This run uses the IHP SG13G2 PDK with a modified .lib file. The gates' delay, capacitance and power values were changed, so the results differ from those of the original IHP SG13G2. The other PDK files (.lef, .gds, wire RC) are unchanged.

### src/rtl/video_frame_crc.sv
// Per-frame CRC-32 signature and active-geometry checker for a pixel stream.
// One {r,g,b} word is folded into the CRC per clock; results publish on each frame close.
module video_frame_crc #(
   parameter int BPC_BOARD = 8,
   parameter int H_RES     = 672,
   parameter int V_RES     = 384,
   parameter int CNTW      = 16
) (
   input  logic                 clk_pix,
   input  logic                 rst_pix,
   input  logic                 frame,
   input  logic                 de,
   input  logic [BPC_BOARD-1:0] r,
   input  logic [BPC_BOARD-1:0] g,
   input  logic [BPC_BOARD-1:0] b,
   output logic [31:0]          crc,
   output logic                 crc_valid,
   output logic                 err_h,
   output logic                 err_v,
   output logic [CNTW-1:0]      frame_cnt
);

   localparam int              PW       = 3 * BPC_BOARD;
   localparam logic [31:0]     POLY     = 32'h04C11DB7;
   localparam logic [31:0]     CRC_INIT = 32'hFFFFFFFF;
   localparam logic [CNTW-1:0] H_EXP    = CNTW'(H_RES);
   localparam logic [CNTW-1:0] V_EXP    = CNTW'(V_RES);
   localparam logic [CNTW-1:0] CNT_MAX  = '1;

   typedef enum logic {S_SYNC, S_RUN} state_t;

   // MSB-first, non-reflected CRC-32 over a whole pixel word, unrolled into one cycle.
   function automatic logic [31:0] crc_step(input logic [31:0] c, input logic [PW-1:0] d);
      logic [31:0] x;
      logic        fb;
      x = c;
      for (int i = PW - 1; i >= 0; i--) begin
         fb = x[31] ^ d[i];
         x  = {x[30:0], 1'b0} ^ (fb ? POLY : 32'h0);
      end
      return x;
   endfunction

   function automatic logic [CNTW-1:0] sat_inc(input logic [CNTW-1:0] v);
      return (v == CNT_MAX) ? v : v + CNTW'(1);
   endfunction

   state_t          r_state, w_state_nxt;
   logic [31:0]     r_crc_acc, w_crc_acc_nxt;
   logic [CNTW-1:0] r_pix_cnt, w_pix_cnt_nxt;
   logic [CNTW-1:0] r_line_cnt, w_line_cnt_nxt;
   logic            r_herr, w_herr_nxt;
   logic            r_de_q, w_de_q_nxt;
   logic [31:0]     r_crc_out, w_crc_out_nxt;
   logic            r_valid, w_valid_nxt;
   logic            r_err_h, w_err_h_nxt;
   logic            r_err_v, w_err_v_nxt;
   logic [CNTW-1:0] r_frame_cnt, w_frame_cnt_nxt;

   logic [PW-1:0]   w_word;
   logic [31:0]     w_crc_base;
   logic [31:0]     w_crc_fold;
   logic            w_len_bad;
   logic [CNTW-1:0] w_lines_closed;

   // A frame pulse restarts the CRC, so a coincident pixel folds into the init value.
   assign w_word         = {r, g, b};
   assign w_crc_base     = frame ? CRC_INIT : r_crc_acc;
   assign w_crc_fold     = crc_step(w_crc_base, w_word);
   assign w_len_bad      = (r_pix_cnt != H_EXP);
   assign w_lines_closed = r_de_q ? sat_inc(r_line_cnt) : r_line_cnt;

   always_comb begin
      w_state_nxt     = r_state;
      w_crc_acc_nxt   = r_crc_acc;
      w_pix_cnt_nxt   = r_pix_cnt;
      w_line_cnt_nxt  = r_line_cnt;
      w_herr_nxt      = r_herr;
      w_de_q_nxt      = r_de_q;
      w_crc_out_nxt   = r_crc_out;
      w_valid_nxt     = 1'b0;
      w_err_h_nxt     = r_err_h;
      w_err_v_nxt     = r_err_v;
      w_frame_cnt_nxt = r_frame_cnt;

      case (r_state)
         S_SYNC: begin
            w_de_q_nxt = 1'b0;
            if (frame) begin
               w_state_nxt    = S_RUN;
               w_crc_acc_nxt  = de ? w_crc_fold : CRC_INIT;
               w_pix_cnt_nxt  = de ? CNTW'(1) : '0;
               w_line_cnt_nxt = '0;
               w_herr_nxt     = 1'b0;
               w_de_q_nxt     = de;
            end
         end
         S_RUN: begin
            if (frame) begin
               // Close: an open line is ended and length-checked before publishing.
               w_crc_out_nxt   = ~r_crc_acc;
               w_err_h_nxt     = r_herr | (r_de_q & w_len_bad);
               w_err_v_nxt     = (w_lines_closed != V_EXP);
               w_frame_cnt_nxt = r_frame_cnt + CNTW'(1);
               w_valid_nxt     = 1'b1;
               w_crc_acc_nxt   = de ? w_crc_fold : CRC_INIT;
               w_pix_cnt_nxt   = de ? CNTW'(1) : '0;
               w_line_cnt_nxt  = '0;
               w_herr_nxt      = 1'b0;
            end else if (de) begin
               w_crc_acc_nxt = w_crc_fold;
               w_pix_cnt_nxt = sat_inc(r_pix_cnt);
            end else if (r_de_q) begin
               w_herr_nxt     = r_herr | w_len_bad;
               w_pix_cnt_nxt  = '0;
               w_line_cnt_nxt = sat_inc(r_line_cnt);
            end
            w_de_q_nxt = de;
         end
         default: w_state_nxt = S_SYNC;
      endcase
   end

   always_ff @(posedge clk_pix or posedge rst_pix) begin
      if (rst_pix) begin
         r_state     <= S_SYNC;
         r_crc_acc   <= CRC_INIT;
         r_pix_cnt   <= '0;
         r_line_cnt  <= '0;
         r_herr      <= 1'b0;
         r_de_q      <= 1'b0;
         r_crc_out   <= '0;
         r_valid     <= 1'b0;
         r_err_h     <= 1'b0;
         r_err_v     <= 1'b0;
         r_frame_cnt <= '0;
      end else begin
         r_state     <= w_state_nxt;
         r_crc_acc   <= w_crc_acc_nxt;
         r_pix_cnt   <= w_pix_cnt_nxt;
         r_line_cnt  <= w_line_cnt_nxt;
         r_herr      <= w_herr_nxt;
         r_de_q      <= w_de_q_nxt;
         r_crc_out   <= w_crc_out_nxt;
         r_valid     <= w_valid_nxt;
         r_err_h     <= w_err_h_nxt;
         r_err_v     <= w_err_v_nxt;
         r_frame_cnt <= w_frame_cnt_nxt;
      end
   end

   assign crc       = r_crc_out;
   assign crc_valid = r_valid;
   assign err_h     = r_err_h;
   assign err_v     = r_err_v;
   assign frame_cnt = r_frame_cnt;

endmodule

### config.mk
export PLATFORM = ihp-sg13g2
export DESIGN_NAME = video_frame_crc
export DESIGN_NICKNAME = d
export VERILOG_FILES = /design/src/rtl/video_frame_crc.sv
export SDC_FILE = /design/constraint.sdc
export NUM_CORES = 1
export LEC_CHECK = 0
export ABC_AREA = 1
export BUFFER_PORTS_ARGS = -buffer_cell sg13g2_buf_2
export CORE_AREA = 22 22 245 248
export CTS_CLUSTER_DIAMETER = 150
export DETAILED_ROUTE_END_ITERATION = 7
export DIE_AREA = 0 0 267 270
export LIB_FILES = /design/modified/sg13g2_stdcell_typ_1p20V_25C.lib
export SYNTH_ARGS = -nofsm -noshare
export SYNTH_HDL_FRONTEND = slang
export SYNTH_SLANG_ARGS = --single-unit
### constraint.sdc
create_clock -name clk_pix -period 3.5 [get_ports clk_pix]
set_clock_uncertainty 0.1 [all_clocks]
set_input_delay 0.7 -clock clk_pix [delete_from_list [all_inputs] [get_ports clk_pix]]
set_output_delay 0.7 -clock clk_pix [all_outputs]
set_load 0.01 [all_outputs]
### ihp-sg13g2_excerpts/config.mk
# Excerpt of ihp-sg13g2/config.mk
# A value set with ?= is a default, which the design's own settings replace.
export DONT_USE_CELLS += \
sg13g2_lgcp_1 \
sg13g2_sighold \
sg13g2_slgcp_1 \
sg13g2_dfrbp_2
export MIN_ROUTING_LAYER    ?= Metal2
export MAX_ROUTING_LAYER    ?= Metal5
### ihp-sg13g2_excerpts/tech.lef
# Excerpt of ihp-sg13g2/lef/sg13g2_tech.lef
LAYER Metal1
  TYPE ROUTING ;
  DIRECTION HORIZONTAL ;
  PITCH 0.42 ;
  WIDTH 0.16 ;
END Metal1
LAYER Metal2
  TYPE ROUTING ;
  DIRECTION VERTICAL ;
  PITCH 0.48 ;
  WIDTH 0.20 ;
END Metal2
LAYER Metal3
  TYPE ROUTING ;
  DIRECTION HORIZONTAL ;
  PITCH 0.42 ;
  WIDTH 0.20 ;
END Metal3
LAYER Metal4
  TYPE ROUTING ;
  DIRECTION VERTICAL ;
  PITCH 0.48 ;
  WIDTH 0.20 ;
END Metal4
LAYER Metal5
  TYPE ROUTING ;
  DIRECTION HORIZONTAL ;
  PITCH 0.42 ;
  WIDTH 0.20 ;
END Metal5
# Excerpt of ihp-sg13g2/lef/sg13g2_stdcell.lef
SITE CoreSite
  CLASS CORE ;
  SIZE 0.48 BY 3.78 ;
END CoreSite
### ihp-sg13g2_excerpts/setRC.tcl
# Excerpt of ihp-sg13g2/setRC.tcl
# Resistance in kohm and capacitance in pF, per um of wire. Final timing uses extracted values instead.
set_layer_rc -layer Metal2 -resistance 2.53519E-03 -capacitance 1.69121E-04
set_layer_rc -layer Metal3 -resistance 1.54329E-03 -capacitance 1.82832E-04
set_layer_rc -layer Metal4 -resistance 6.31424E-04 -capacitance 1.66454E-04
set_layer_rc -layer Metal5 -resistance 6.84051E-04 -capacitance 8.57431E-05
set_wire_rc -signal -resistance 2.07259E-03 -capacitance 1.73072E-04
set_wire_rc -clock -resistance 2.48603E-03 -capacitance 1.44812E-04
### ihp-sg13g2_excerpts/modified/cells.lib
/* Modified .lib (not the original IHP SG13G2 values) */
/* An excerpt, not the whole library; the values are the modified ones that the flow read. It holds,
   for a selection of cell families, the type with the most total area after synthesis of run 1. It
   also covers part of the worst setup path after synthesis of run 1. Delay tables are given for
   some arcs of that path, cut to the rows and columns near its slews and loads. Where several
   tables fit an arc's edges, the slowest sets its delay; tables that set no delay on this path are
   left out. Further tables are examples, with their first few index points only. Everything else is
   left out. */
/* /design/modified/sg13g2_stdcell_typ_1p20V_25C.lib (modified) */
library (sg13g2_stdcell_typ_1p20V_25C) {
  delay_model : table_lookup;
  capacitive_load_unit (1,pf);
  leakage_power_unit : "1pW";
  time_unit : "1ns";
  voltage_unit : "1V";
  nom_voltage : 1.2;
  power_lut_template (POWER_7x7ds1) {
    variable_1 : input_transition_time;
    variable_2 : total_output_net_capacitance;
  }
  lu_table_template (TIMING_DELAY_7x7ds1) {
    variable_1 : input_net_transition;
    variable_2 : total_output_net_capacitance;
  }
  power_lut_template (passive_POWER_7x1ds1) {
    variable_1 : input_transition_time;
  }
  cell (sg13g2_a21oi_1) {
    area : 9.072;
    cell_leakage_power : 115.622;
    pin (Y) {
      direction : "output";
      function : "!((A1*A2)+B1)";
    }
    pin (A1) {
      direction : "input";
      capacitance : 0.00352629;
    }
    pin (A2) {
      direction : "input";
      capacitance : 0.0035679;
    }
    pin (B1) {
      direction : "input";
      capacitance : 0.0033676;
    }
  }
  cell (sg13g2_a22oi_1) {
    area : 10.8486;
    pin (Y) {
      direction : "output";
      function : "!((A1*A2)+(B1*B2))";
      timing () {
        related_pin : "B2";
        timing_sense : negative_unate;
        timing_type : combinational;
        when : "(A1 * !A2)";
        cell_fall (TIMING_DELAY_7x7ds1) {
          index_1 ("0.0186, 0.0966");
          index_2 ("0.001, 0.0234, 0.039");
          values ( \
            "0.0249139, 0.0925258, 0.138627", \
            "0.0430922, 0.122702, 0.169301" \
          );
        }
      }
    }
    pin (A1) {
      direction : "input";
      capacitance : 0.00363122;
    }
    pin (A2) {
      direction : "input";
      capacitance : 0.00362196;
    }
    pin (B1) {
      direction : "input";
      capacitance : 0.00355431;
    }
    pin (B2) {
      direction : "input";
      capacitance : 0.00352801;
    }
  }
  cell (sg13g2_and3_1) {
    area : 12.7008;
    cell_leakage_power : 118.796;
    pin (X) {
      direction : "output";
      function : "(A*B*C)";
      timing () {
        related_pin : "A";
        timing_sense : positive_unate;
        timing_type : combinational;
        cell_rise (TIMING_DELAY_7x7ds1) {
          index_1 ("0.0186, 0.0966, 0.174");
          index_2 ("0.001, 0.0234");
          values ( \
            "0.106082, 0.195299", \
            "0.143606, 0.233425", \
            "0.170922, 0.262552" \
          );
        }
      }
    }
    pin (A) {
      direction : "input";
      capacitance : 0.00322036;
    }
    pin (B) {
      direction : "input";
      capacitance : 0.0031933;
    }
    pin (C) {
      direction : "input";
      capacitance : 0.00320355;
    }
  }
  cell (sg13g2_buf_1) {
    area : 7.2576;
    cell_leakage_power : 133.484;
    pin (X) {
      direction : "output";
      function : "A";
    }
    pin (A) {
      direction : "input";
      capacitance : 0.00215022;
    }
  }
  cell (sg13g2_buf_16) {
    area : 45.36;
    pin (X) {
      direction : "output";
      function : "A";
      timing () {
        related_pin : "A";
        timing_sense : positive_unate;
        timing_type : combinational;
        cell_rise (TIMING_DELAY_7x7ds1) {
          index_1 ("0.0186, 0.0966, 0.174");
          index_2 ("0.001, 0.3744, 0.624");
          values ( \
            "0.0464548, 0.107852, 0.144422", \
            "0.0776963, 0.140084, 0.176578", \
            "0.0979616, 0.162023, 0.198354" \
          );
        }
      }
    }
    pin (A) {
      direction : "input";
      capacitance : 0.0161974;
    }
  }
  cell (sg13g2_dfrbpq_1) {
    area : 48.9888;
    cell_leakage_power : 403.308;
    pin (Q) {
      direction : "output";
      function : "IQ";
      timing () {
        related_pin : "CLK";
        timing_sense : non_unate;
        timing_type : rising_edge;
        cell_rise (TIMING_DELAY_7x7ds1) {
          index_1 ("0.0186, 0.0966");
          index_2 ("0.001, 0.0234, 0.039");
          values ( \
            "0.218837, 0.310178, 0.370821", \
            "0.271436, 0.363583, 0.424388" \
          );
        }
      }
    }
    pin (CLK) {
      direction : "input";
      capacitance : 0.00238192;
      internal_power () {
        rise_power (passive_POWER_7x1ds1) {
          index_1 ("0.0186, 0.0966, 0.174");
          values ( \
            "0.00718042, 0.00692933, 0.00694648" \
          );
        }
      }
    }
    pin (D) {
      direction : "input";
      capacitance : 0.00122087;
    }
    pin (RESET_B) {
      direction : "input";
      capacitance : 0.00437453;
    }
    ff (IQ,IQN) {
      clear : "RESET_B'";
      clocked_on : "CLK";
      next_state : "D";
    }
  }
  cell (sg13g2_inv_1) {
    area : 5.4432;
    cell_leakage_power : 71.8236;
    pin (Y) {
      direction : "output";
      function : "!(A)";
      timing () {
        related_pin : "A";
        timing_sense : negative_unate;
        timing_type : combinational;
        cell_rise (TIMING_DELAY_7x7ds1) {
          index_1 ("0.0186, 0.0966");
          index_2 ("0.001, 0.0234, 0.039");
          values ( \
            "0.0183026, 0.0755582, 0.114042", \
            "0.0354517, 0.113367, 0.153384" \
          );
        }
      }
    }
    pin (A) {
      direction : "input";
      capacitance : 0.00272408;
    }
  }
  cell (sg13g2_inv_8) {
    area : 18.144;
    pin (Y) {
      direction : "output";
      function : "!(A)";
      timing () {
        related_pin : "A";
        timing_sense : negative_unate;
        timing_type : combinational;
        cell_rise (TIMING_DELAY_7x7ds1) {
          index_1 ("0.0186, 0.0966");
          index_2 ("0.001, 0.1872");
          values ( \
            "0.0145352, 0.0753188", \
            "0.0267441, 0.113043" \
          );
        }
      }
    }
    pin (A) {
      direction : "input";
      capacitance : 0.0213282;
    }
  }
  cell (sg13g2_mux2_1) {
    area : 18.144;
    cell_leakage_power : 155.194;
    pin (X) {
      direction : "output";
      function : "(!S*A0)+(S*A1)";
      timing () {
        related_pin : "A0";
        timing_sense : positive_unate;
        timing_type : combinational;
        cell_rise (TIMING_DELAY_7x7ds1) {
          index_1 ("0.0186, 0.0966");
          index_2 ("0.001, 0.0234");
          values ( \
            "0.0855388, 0.162", \
            "0.12399, 0.200812" \
          );
        }
      }
    }
    pin (A0) {
      direction : "input";
      capacitance : 0.00319763;
    }
    pin (A1) {
      direction : "input";
      capacitance : 0.0033173;
    }
    pin (S) {
      direction : "input";
      capacitance : 0.00580786;
    }
  }
  cell (sg13g2_nand2_1) {
    area : 7.2576;
    cell_leakage_power : 67.4338;
    pin (Y) {
      direction : "output";
      function : "!(A*B)";
      internal_power () {
        related_pin : "B";
        rise_power (POWER_7x7ds1) {
          index_1 ("0.0186, 0.0966");
          index_2 ("0.001, 0.0234");
          values ( \
            "0.00191815, 0.00206323", \
            "0.00176814, 0.00192937" \
          );
        }
      }
    }
    pin (A) {
      direction : "input";
      capacitance : 0.00253962;
    }
    pin (B) {
      direction : "input";
      capacitance : 0.00262075;
    }
  }
  cell (sg13g2_nand2_2) {
    area : 10.8864;
    pin (Y) {
      direction : "output";
      function : "!(A*B)";
      timing () {
        related_pin : "A";
        timing_sense : negative_unate;
        timing_type : combinational;
        cell_rise (TIMING_DELAY_7x7ds1) {
          index_1 ("0.0966, 0.174");
          index_2 ("0.001, 0.0468, 0.078");
          values ( \
            "0.0409205, 0.13582, 0.182942", \
            "0.05032, 0.171111, 0.223811" \
          );
        }
      }
    }
    pin (A) {
      direction : "input";
      capacitance : 0.00492063;
    }
    pin (B) {
      direction : "input";
      capacitance : 0.00502755;
    }
  }
  cell (sg13g2_nand3_1) {
    area : 9.072;
    pin (Y) {
      direction : "output";
      function : "!(A*B*C)";
      timing () {
        related_pin : "C";
        timing_sense : negative_unate;
        timing_type : combinational;
        cell_fall (TIMING_DELAY_7x7ds1) {
          index_1 ("0.174, 0.3294");
          index_2 ("0.001, 0.0234, 0.039");
          values ( \
            "0.104883, 0.262692, 0.362084", \
            "0.129411, 0.3102, 0.415318" \
          );
        }
      }
    }
    pin (A) {
      direction : "input";
      capacitance : 0.0025342;
    }
    pin (B) {
      direction : "input";
      capacitance : 0.00264835;
    }
    pin (C) {
      direction : "input";
      capacitance : 0.00262167;
    }
  }
  cell (sg13g2_nor2_1) {
    area : 7.2576;
    cell_leakage_power : 80.4358;
    pin (Y) {
      direction : "output";
      function : "!(A+B)";
      timing () {
        related_pin : "A";
        timing_sense : negative_unate;
        timing_type : combinational;
        cell_rise (TIMING_DELAY_7x7ds1) {
          index_1 ("0.0186, 0.0966");
          index_2 ("0.001, 0.0234");
          values ( \
            "0.0528544, 0.217875", \
            "0.0826694, 0.25709" \
          );
        }
      }
    }
    pin (A) {
      direction : "input";
      capacitance : 0.00301027;
    }
    pin (B) {
      direction : "input";
      capacitance : 0.00288987;
    }
  }
  cell (sg13g2_o21ai_1) {
    area : 9.072;
    cell_leakage_power : 120.308;
    pin (Y) {
      direction : "output";
      function : "!((A1+A2)*B1)";
      timing () {
        related_pin : "A1";
        timing_sense : negative_unate;
        timing_type : combinational;
        cell_rise (TIMING_DELAY_7x7ds1) {
          index_1 ("0.0186, 0.0966, 0.174");
          index_2 ("0.001, 0.0234, 0.039");
          values ( \
            "0.0688467, 0.230336, 0.340914", \
            "0.0982087, 0.263713, 0.374582", \
            "0.117301, 0.292278, 0.403553" \
          );
        }
      }
    }
    pin (A1) {
      direction : "input";
      capacitance : 0.00337155;
    }
    pin (A2) {
      direction : "input";
      capacitance : 0.0033406;
    }
    pin (B1) {
      direction : "input";
      capacitance : 0.00320963;
    }
  }
  cell (sg13g2_or2_1) {
    area : 9.072;
    cell_leakage_power : 105.703;
    pin (X) {
      direction : "output";
      function : "(A+B)";
      timing () {
        related_pin : "A";
        timing_sense : positive_unate;
        timing_type : combinational;
        cell_rise (TIMING_DELAY_7x7ds1) {
          index_1 ("0.0186, 0.0966, 0.174");
          index_2 ("0.001, 0.0234, 0.039");
          values ( \
            "0.0450934, 0.0978728, 0.132619", \
            "0.0748243, 0.128022, 0.162811", \
            "0.0939976, 0.147891, 0.182647" \
          );
        }
      }
    }
    pin (A) {
      direction : "input";
      capacitance : 0.00286375;
    }
    pin (B) {
      direction : "input";
      capacitance : 0.00266466;
    }
  }
  cell (sg13g2_xnor2_1) {
    area : 14.5152;
    cell_leakage_power : 186.976;
    pin (Y) {
      direction : "output";
      function : "!(A^B)";
      timing () {
        related_pin : "B";
        timing_sense : positive_unate;
        timing_type : combinational;
        when : "A";
        cell_rise (TIMING_DELAY_7x7ds1) {
          index_1 ("0.0966, 0.174, 0.3294");
          index_2 ("0.001, 0.0234, 0.039");
          values ( \
            "0.109361, 0.183842, 0.230936", \
            "0.13263, 0.208085, 0.255406", \
            "0.165498, 0.243675, 0.290767" \
          );
        }
      }
      internal_power () {
        related_pin : "B";
        rise_power (POWER_7x7ds1) {
          index_1 ("0.0186, 0.0966, 0.174");
          index_2 ("0.001, 0.0234");
          values ( \
            "0.00501144, 0.00499061", \
            "0.00479901, 0.00489833", \
            "0.00480252, 0.00490711" \
          );
        }
      }
    }
    pin (A) {
      direction : "input";
      capacitance : 0.00573423;
    }
    pin (B) {
      direction : "input";
      capacitance : 0.00519008;
    }
  }
}
# results with the modified .lib
Use of the excerpt's cells after synthesis of run 1.
Instances and area: dfrbpq_1 (number 118, area of all instances 5780.7 um^2); xnor2_1 (number 140, area of all instances 2032.1 um^2); nand2_1 (number 217, area of all instances 1574.9 um^2); inv_1 (number 183, area of all instances 996.1 um^2); a21oi_1 (number 103, area of all instances 934.4 um^2); nand3_1 (number 59, area of all instances 535.2 um^2); mux2_1 (number 25, area of all instances 453.6 um^2); nor2_1 (number 49, area of all instances 355.6 um^2); a22oi_1 (number 32, area of all instances 347.2 um^2); o21ai_1 (number 24, area of all instances 217.7 um^2); buf_1 (number 24, area of all instances 174.2 um^2); nand2_2 (number 16, area of all instances 174.2 um^2); or2_1 (number 7, area of all instances 63.5 um^2); buf_16 (number 1, area of all instances 45.4 um^2); and3_1 (number 2, area of all instances 25.4 um^2); inv_8 (number 1, area of all instances 18.1 um^2); other types (15) (number 84, area of all instances 934.4 um^2); total (number 1085, area of all instances 14662.8 um^2).

Slew, load and delay along the worst setup path after synthesis of run 1. Ideal clock, no wire load.

Path type: input to register. Input arrival: 0.7000 ns.

Arc by arc: inv_8 (pins A->Y, edges fall->rise, slew at the input 0.0000 ns, load capacitance 0.0356 pF, cell delay 0.0218 ns, output arrival 0.7218 ns); buf_16 (pins A->X, edges rise->rise, slew at the input 0.0201 ns, load capacitance 0.0351 pF, cell delay 0.0526 ns, output arrival 0.7744 ns); nand3_1 (pins A->Y, edges rise->fall, slew at the input 0.0189 ns, load capacitance 0.0048 pF, cell delay 0.0706 ns, output arrival 0.8451 ns); nand2_2 (pins B->Y, edges fall->rise, slew at the input 0.0748 ns, load capacitance 0.0198 pF, cell delay 0.0783 ns, output arrival 0.9233 ns); xnor2_1 (pins A->Y, edges rise->rise, slew at the input 0.0654 ns, load capacitance 0.0228 pF, cell delay 0.2202 ns, output arrival 1.1435 ns); xnor2_1 (pins A->Y, edges rise->rise, slew at the input 0.2353 ns, load capacitance 0.0214 pF, cell delay 0.2740 ns, output arrival 1.4175 ns); nand3_1 (pins C->Y, edges rise->fall, slew at the input 0.2388 ns, load capacitance 0.0145 pF, cell delay 0.2157 ns, output arrival 1.6332 ns); nand2_2 (pins A->Y, edges fall->rise, slew at the input 0.1644 ns, load capacitance 0.0115 pF, cell delay 0.0762 ns, output arrival 1.7094 ns); xnor2_1 (pins A->Y, edges rise->rise, slew at the input 0.0621 ns, load capacitance 0.0289 pF, cell delay 0.2576 ns, output arrival 1.9671 ns); xnor2_1 (pins B->Y, edges rise->rise, slew at the input 0.3105 ns, load capacitance 0.0052 pF, cell delay 0.1761 ns, output arrival 2.1432 ns); xnor2_1 (pins B->Y, edges rise->rise, slew at the input 0.1299 ns, load capacitance 0.0055 pF, cell delay 0.1344 ns, output arrival 2.2776 ns); nand2b_1 (pins A_N->Y, edges rise->rise, slew at the input 0.1004 ns, load capacitance 0.0036 pF, cell delay 0.0988 ns, output arrival 2.3764 ns); a22oi_1 (pins B2->Y, edges rise->fall, slew at the input 0.0335 ns, load capacitance 0.0027 pF, cell delay 0.0336 ns, output arrival 2.4101 ns); inv_1 (pins A->Y, edges fall->rise, slew at the input 0.0389 ns, load capacitance 0.0012 pF, cell delay 0.0234 ns, output arrival 2.4334 ns).

Arrival time: 2.4334 ns. Data required time: 3.2400 ns. Setup slack: 0.8066 ns.

# results with the modified .lib
==> impl_metrics.yaml, run 1 <==
worst_setup_path:
  ff2ff_setup_slack_ps: 670
  rr_startpoint: "r_crc_acc[31]$_DFFE_PP1P_"
  startpoint_type: "input port"
  r2r_end: "r_crc_acc[14]$_DFFE_PP1P_"
  crit_top_cell: "nand2_1"
  r2r_cells: 16
  cp_num_buf_inv: 7
  crit_family: "simple AND/OR/NAND/NOR gates"
  required_ps: 3520
  path_cells: "buf_2 -> inv_8 -> buf_1 -> buf_1 -> buf_1 -> nand2_1 -> nand3_1 -> nand2_1 -> inv_1 -> nand2_1 -> nand3_1 -> nand2_1 -> xnor2_1 -> nand2_1 -> nand2_1 -> xnor2_1 -> xnor2_1 -> or2_1 -> a22oi_1 -> inv_1"
  path_max_fanout: 8
  cp.arrival_ps: 3220
  critPathKind: "input port to flip-flop"
  path_depth: 20
  slowest_stage: "xnor2_1"
  worst_path_largest_cell_delay_ps: 340
  cp-end-kind: "flip-flop"
synthesis:
  synth_compound_area_frac: 0.106
  synth.area.top_cells: "dfrbpq_1 (39%), xnor2_1 (14%), nand2_1 (11%)"
  synth_seq_cells: 118
  synth_area_sq_um: 14700
  netlist.top_cell.by_area: "dfrbpq_1"
  syn_nets: 1113
  synth.distinct_cells: 31
  synth-main-ff-cell: "dfrbpq_1"
  synth_comb_area_leader: "simple AND/OR/NAND/NOR gates"
  synthCells: 1085
  synth_top_area_share: 0.394
  post_synth.cell_area_avg_sq_um: 13.5
  synthMostInstantiatedCell: "nand2_1"
  synth_seq_area_share: 0.394
  synth_xor_area_frac: 0.157
  yosysWarnings: 1
  muxShareOfSynthArea: 0.0309
  synthSimpleGateAreaFrac: 0.220
  yosys-top-cells-count: "nand2_1 (217), inv_1 (183), xnor2_1 (140)"
clocking:
  cts_buffer_depth: 3
  cts.sinks: 118
  clk_pin_slew_ps: 20
  cts_hold_buf: 0
  cts_root_buf: "buf_8"
  cts_tree: "done"
  htree_levels: 5
  worstSkewPairLatency_ps: 290
  numCtsBuffers: 49
global_route:
  grt_overflow_total: 0
  use_metal3: 0.100
  antenna_found_initial: 0
  grt_use_metal4: 0.000724
  grt_pass1_wl_mm: 50.2
  grt_use_metal2: 0.143
  busiest_layer: "Metal2"
  grt_max_degree: 17
  grt.total_usage: 0.0598
  grt_pass1_vias: 7321
floorplanning:
  num_rows: 59
  start_util: 0.295
  tap_cells: 0
  ios: 79
  die_h_um: 270
  die_area_sq_um: 72100
  fp.coreArea_sq_um: 49700
  die_w_um: 267
placement:
  port_buffers: 78
  placed_cells: 1186
  dp_hpwl_mm: 26.5
  gp_congestion: 0.531
  dpl_cell_area_sq_um: 15500
timing:
  fmax_mhz: 313
  drv_slew: 0
  period_share: 0.914
  hold_viol: 0
  fanout_violations: 1
  tightest_slew_ps: 428
  rsz0062_at_grt: "false"
  setup_viol: 0
  fin_setup_tns_ps: 0
  fin_crit_ps: 3200
  relSlewSlack: 0.829
drt:
  routed_wl_mm: 32.5
  drt-vias-per-instance: 5.78
  drt-wirelength-per-cell_um: 26.1
  postRouteAntennaNets: 0
  drt-pass1-iter-count: 5
  vias: 7209
  drcViolationCount: 0
  drt-initial-drc-count: 286
layout:
  antenna_cells: 0
  syn_to_final_growth_pct: 16.5
  final_layout_size_suffix_gt1_frac: 0.128
  fin_util: 0.344
  final_design_area_no_fill_sq_um: 17100
  layoutNonFillerInstCount: 1248
  nNetsFinal: 1268
worst_hold_path:
  hp-start: "r_line_cnt[1]$_DFFE_PP0P_"
  holdPathEnd: "r_line_cnt[1]$_DFFE_PP0P_"
  worstHoldPathType: "flip-flop to flip-flop"
  hold_depth: 1
run_status:
  outcome: "finished with violations"
  violations: "max-fanout violations"
run:
  max_cap_violations: 0
==> per-stage QoR <==
stage | hold WS (ps) | setup slack (ps)
after detailed placement | 257 | -176
final | 264 | 300
after CTS | 264 | 122
after global routing | 284 | 51.3
after global placement | 252 | -134
after floorplan | 240 | 739
==> cell usage in the layout (no fill, tap or decap) <==
cell      count
and3_1        2
nand2_1     216
dfrbpq_1    118
nor2b_1       4
and2_1        2
nor2_2        2
nor3_1        5
buf_16       16
a21oi_1     103
nand3_1      59
nand3b_1      2
a22oi_1      32
o21ai_1      24
inv_8         1
buf_8        33
a21o_1        4
inv_1       183
nand2_2      17
nor4_1        4
xnor2_1     140
mux2_1       25
or4_1         1
buf_2        89
nand2b_1     23
inv_2         2
nor2_1       49
nand4_1       8
xor2_1       19
or2_1         7
buf_1        58
==> how the worst max path moves through the flow <==
stage	from	slack (ps)	to
after floorplan	rst_pix	740	crc[0]$_DFFE_PP0P_
after global placement	frame	-130	r_crc_acc[7]$_DFFE_PP1P_
after detailed placement	frame	-180	r_crc_acc[7]$_DFFE_PP1P_
after CTS	frame	120	r_crc_acc[7]$_DFFE_PP1P_
after global routing	frame	50	r_crc_acc[6]$_DFFE_PP1P_
final	frame	300	r_crc_acc[14]$_DFFE_PP1P_
==> layout make-up <==
| class | instances | area [sq um] |
|---|---|---|
| clock buffer | 59 | 1590 |
| fill | 3284 | 32600 |
| inverter | 186 | 1030 |
| multi-input combinational | 748 | 7550 |
| sequential | 118 | 5780 |
| timing repair buffer | 137 | 1140 |
==> state kept, by name (all words and copies together), names as in the netlist <==
signal / cells
crc: 32
crc_valid: 1
err_h: 1
err_v: 1
frame_cnt: 16
r_crc_acc: 32
r_de_q: 1
r_herr: 1
r_line_cnt: 16
r_pix_cnt: 16
r_state: 1
==> worst register-to-register path: stages (launching register included) <==
cell,delay (ps)
dfrbpq_1,360
nand3_1,140
nand2_1,70
buf_1,180
nand2_1,100
nand2_1,110
nand2_1,90
nand3_1,60
nand2_1,240
xnor2_1,280
nand2_1,100
nand2_1,70
xnor2_1,240
xnor2_1,340
or2_1,120
a22oi_1,40
inv_1,30
==> per-layer routing <==
metal	vias to the layer above	part of all wire	routed length, um
Metal1	3825	-	-
Metal2	3262	0.51	16700
Metal3	122	0.47	15100
Metal4	0	0.020	654
Metal5	-	0	0
==> repair_timing <==
action,4_1_cts,5_1_grt
setup buffers,0,3
gates resized for setup,0,1
endpoints found under the setup margin,0,10
==> cell families (layout without fill, tap and decap cells) <==
kind of cell	Yosys count	in the layout
AOI/OAI and AO/OA	163	163
xor gates and xnor gates	159	159
buffers and inverters	219	382
DFF	118	118
muxes	25	25
and+or+nand+nor	401	401
Power of run 1 is not shown: default switching activity piles up to over one toggle a cycle in this logic, so the estimate is an artifact.
==> run 2: changes to the inputs <==
--- a/config.mk
+++ b/config.mk
@@ -7,11 +7,14 @@
 export LEC_CHECK = 0
 export ABC_AREA = 1
 export BUFFER_PORTS_ARGS = -buffer_cell sg13g2_buf_2
+export CELL_PAD_IN_SITES_DETAIL_PLACEMENT = 1
+export CELL_PAD_IN_SITES_GLOBAL_PLACEMENT = 2
 export CORE_AREA = 22 22 245 248
 export CTS_CLUSTER_DIAMETER = 150
 export DETAILED_ROUTE_END_ITERATION = 7
 export DIE_AREA = 0 0 267 270
 export LIB_FILES = /design/modified/sg13g2_stdcell_typ_1p20V_25C.lib
+export PLACE_DENSITY_LB_ADDON = 0.1
 export SYNTH_ARGS = -nofsm -noshare
 export SYNTH_HDL_FRONTEND = slang
 export SYNTH_SLANG_ARGS = --single-unit
==> constraint.sdc (replaced) <==
create_clock -name clk_pix -period 2.9 [get_ports clk_pix]
set_clock_uncertainty 0.1 [all_clocks]
set_input_delay 0.58 -clock clk_pix [delete_from_list [all_inputs] [get_ports clk_pix]]
set_output_delay 0.58 -clock clk_pix [all_outputs]
set_load 0.01 [all_outputs]
# results with the modified .lib
==> run 2 against run 1 <==
Effect of this change:
- the flow still finishes with violations (max-fanout violations)
- register-to-register slack got worse by 340 ps
- first-iteration DRC count fell by 19%
- largest cell class unchanged
- critical path depth rose by 4
- hold slack got worse by 4.3 ps
- die area did not move
- wire length rose by 18%
- critical endpoint is now r_crc_acc[11]$_DFFE_PP1P_
- cell area rose by 4.9%
- sequential share of layout area fell by 1.6 points
- via count rose by 3.1%
==> impl_metrics.yaml, run 2 (synthesis results as in run 1) <==
run_status:
  outcome: "finished with violations"
  violations: "max-fanout violations"
clocking:
  cts_buffer_depth: 3
  htree_levels: 5
  numCtsBuffers: 49
  cts_root_buf: "buf_8"
  cts_tree: "done"
  cts_hold_buf: 0
  clk_pin_slew_ps: 20
  worstSkewPairLatency_ps: 290
  cts.sinks: 118
layout:
  fin_util: 0.361
  antenna_cells: 0
  final_common_cell: "nand2_1"
  syn_to_final_growth_pct: 22.2
  final_layout_size_suffix_gt1_frac: 0.137
  nNetsFinal: 1370
  layout_common_cells: "nand2_1 (214), inv_1 (183), xnor2_1 (140)"
drt:
  drt-wirelength-per-cell_um: 28.3
  drcViolationCount: 0
  drt-initial-drc-count: 231
  routed_wl_mm: 38.3
  postRouteAntennaNets: 0
  drt-vias-per-instance: 5.50
  vias: 7430
  drt-pass1-iter-count: 4
global_route:
  grt_pass1_wl_mm: 57.9
  grt_max_degree: 17
  grt.total_usage: 0.0710
  antenna_found_initial: 0
  grt_overflow_total: 0
  grt_pass1_vias: 8123
timing:
  fin_setup_tns_ps: 0
  timing.final.ws_setup_ps: 244
  period_share: 0.916
  relSlewSlack: 0.856
  tightest_slew_ps: 362
  setup_viol: 0
  fanout_violations: 1
  hold_viol: 0
  fin_crit_ps: 2660
  drv_slew: 0
  fmax_mhz: 376
worst_setup_path:
  startpoint_type: "input port"
  r2r_end: "r_pix_cnt[0]$_DFFE_PP0P_"
  r2r_cells: 17
  required_ps: 2940
  critPathKind: "input port to flip-flop"
  rr_startpoint: "r_pix_cnt[0]$_DFFE_PP0P_"
  cp.arrival_ps: 2690
  ff2ff_setup_slack_ps: 330
  path_max_fanout: 7
  cp-end-kind: "flip-flop"
floorplanning:
  num_rows: 59
  die_h_um: 270
  die_w_um: 267
  die_area_sq_um: 72100
  tap_cells: 0
  fp.coreArea_sq_um: 49700
  ios: 79
  start_util: 0.295
worst_hold_path:
  hold_depth: 1
  worstHoldPathType: "flip-flop to flip-flop"
  holdPathEnd: "r_line_cnt[4]$_DFFE_PP0P_"
  hp-start: "r_line_cnt[4]$_DFFE_PP0P_"
placement:
  dp_slack_ps: -171
  dp_hpwl_mm: 31.8
  port_buffers: 78
  gp_congestion: 0.485
run:
  max_cap_violations: 0
-- run 2: how the worst max path moves through the flow --
stage	from	endpoint	slack (ps)	cells after the start
2_1_floorplan	rst_pix	crc[0]$_DFFE_PP0P_	260	1
3_3_place_gp	frame	r_crc_acc[16]$_DFFE_PP1P_	-170	21
3_5_place_dp	frame	r_crc_acc[12]$_DFFE_PP1P_	-170	24
4_1_cts	frame	r_crc_acc[12]$_DFFE_PP1P_	130	24
5_1_grt	r_pix_cnt[0]$_DFFE_PP0P_	r_pix_cnt[4]$_DFFE_PP0P_	-10	17
6_report	frame	r_crc_acc[11]$_DFFE_PP1P_	240	24
-- run 2: area by class of cell --
| class | instances | area (sq um) |
|---|---|---|
| Timing Repair Buffer | 239 | 1960 |
| Clock buffer | 59 | 1590 |
| Multi-Input combinational cell | 748 | 7550 |
| Inverter | 186 | 1030 |
| Fill cell | 3704 | 31800 |
| Sequential cell | 118 | 5780 |
-- run 2: metal layers --
metal	global-route usage	vias up	wire length, um
Metal1	-	4032	-
Metal2	0.184	3352	21800
Metal3	0.109	44	16200
Metal4	0	2	268
Metal5	0	-	1
-- run 2: critical path, cell delays in order --
cell and delay (ps):
buf_2 80, inv_8 30, buf_2 80, nand3_1 90, nand2_2 70, buf_1 100, inv_1 40, nand2_1 70
nand3_1 200, buf_1 100, nand3_1 40, nand2_1 130, nand2_1 110, nand2_2 80, nand2_1 40, nand2_1 120
nand2_1 60, nand2_1 140, nand2_1 100, nand2_2 90, nand2_1 90, nand3_1 140, a21oi_1 80, inv_1 30
-- run 2: what timing repair did --
action / CTS / global route
resized for setup: 0 / 5
setup endpoints to repair: 0 / 33
setup buffers: 0 / 15
-- run 2: per-stage QoR --
step                area (sq um)  std cells  hold slack, ps
floorplan                  14700       1085             240
global placement           16200       1276             252
detailed placement         16200       1276             254
CTS                        17800       1335             261
global route               17900       1350             283
finish                     17900       1350             260
Power of run 2 is left out for the same reason.
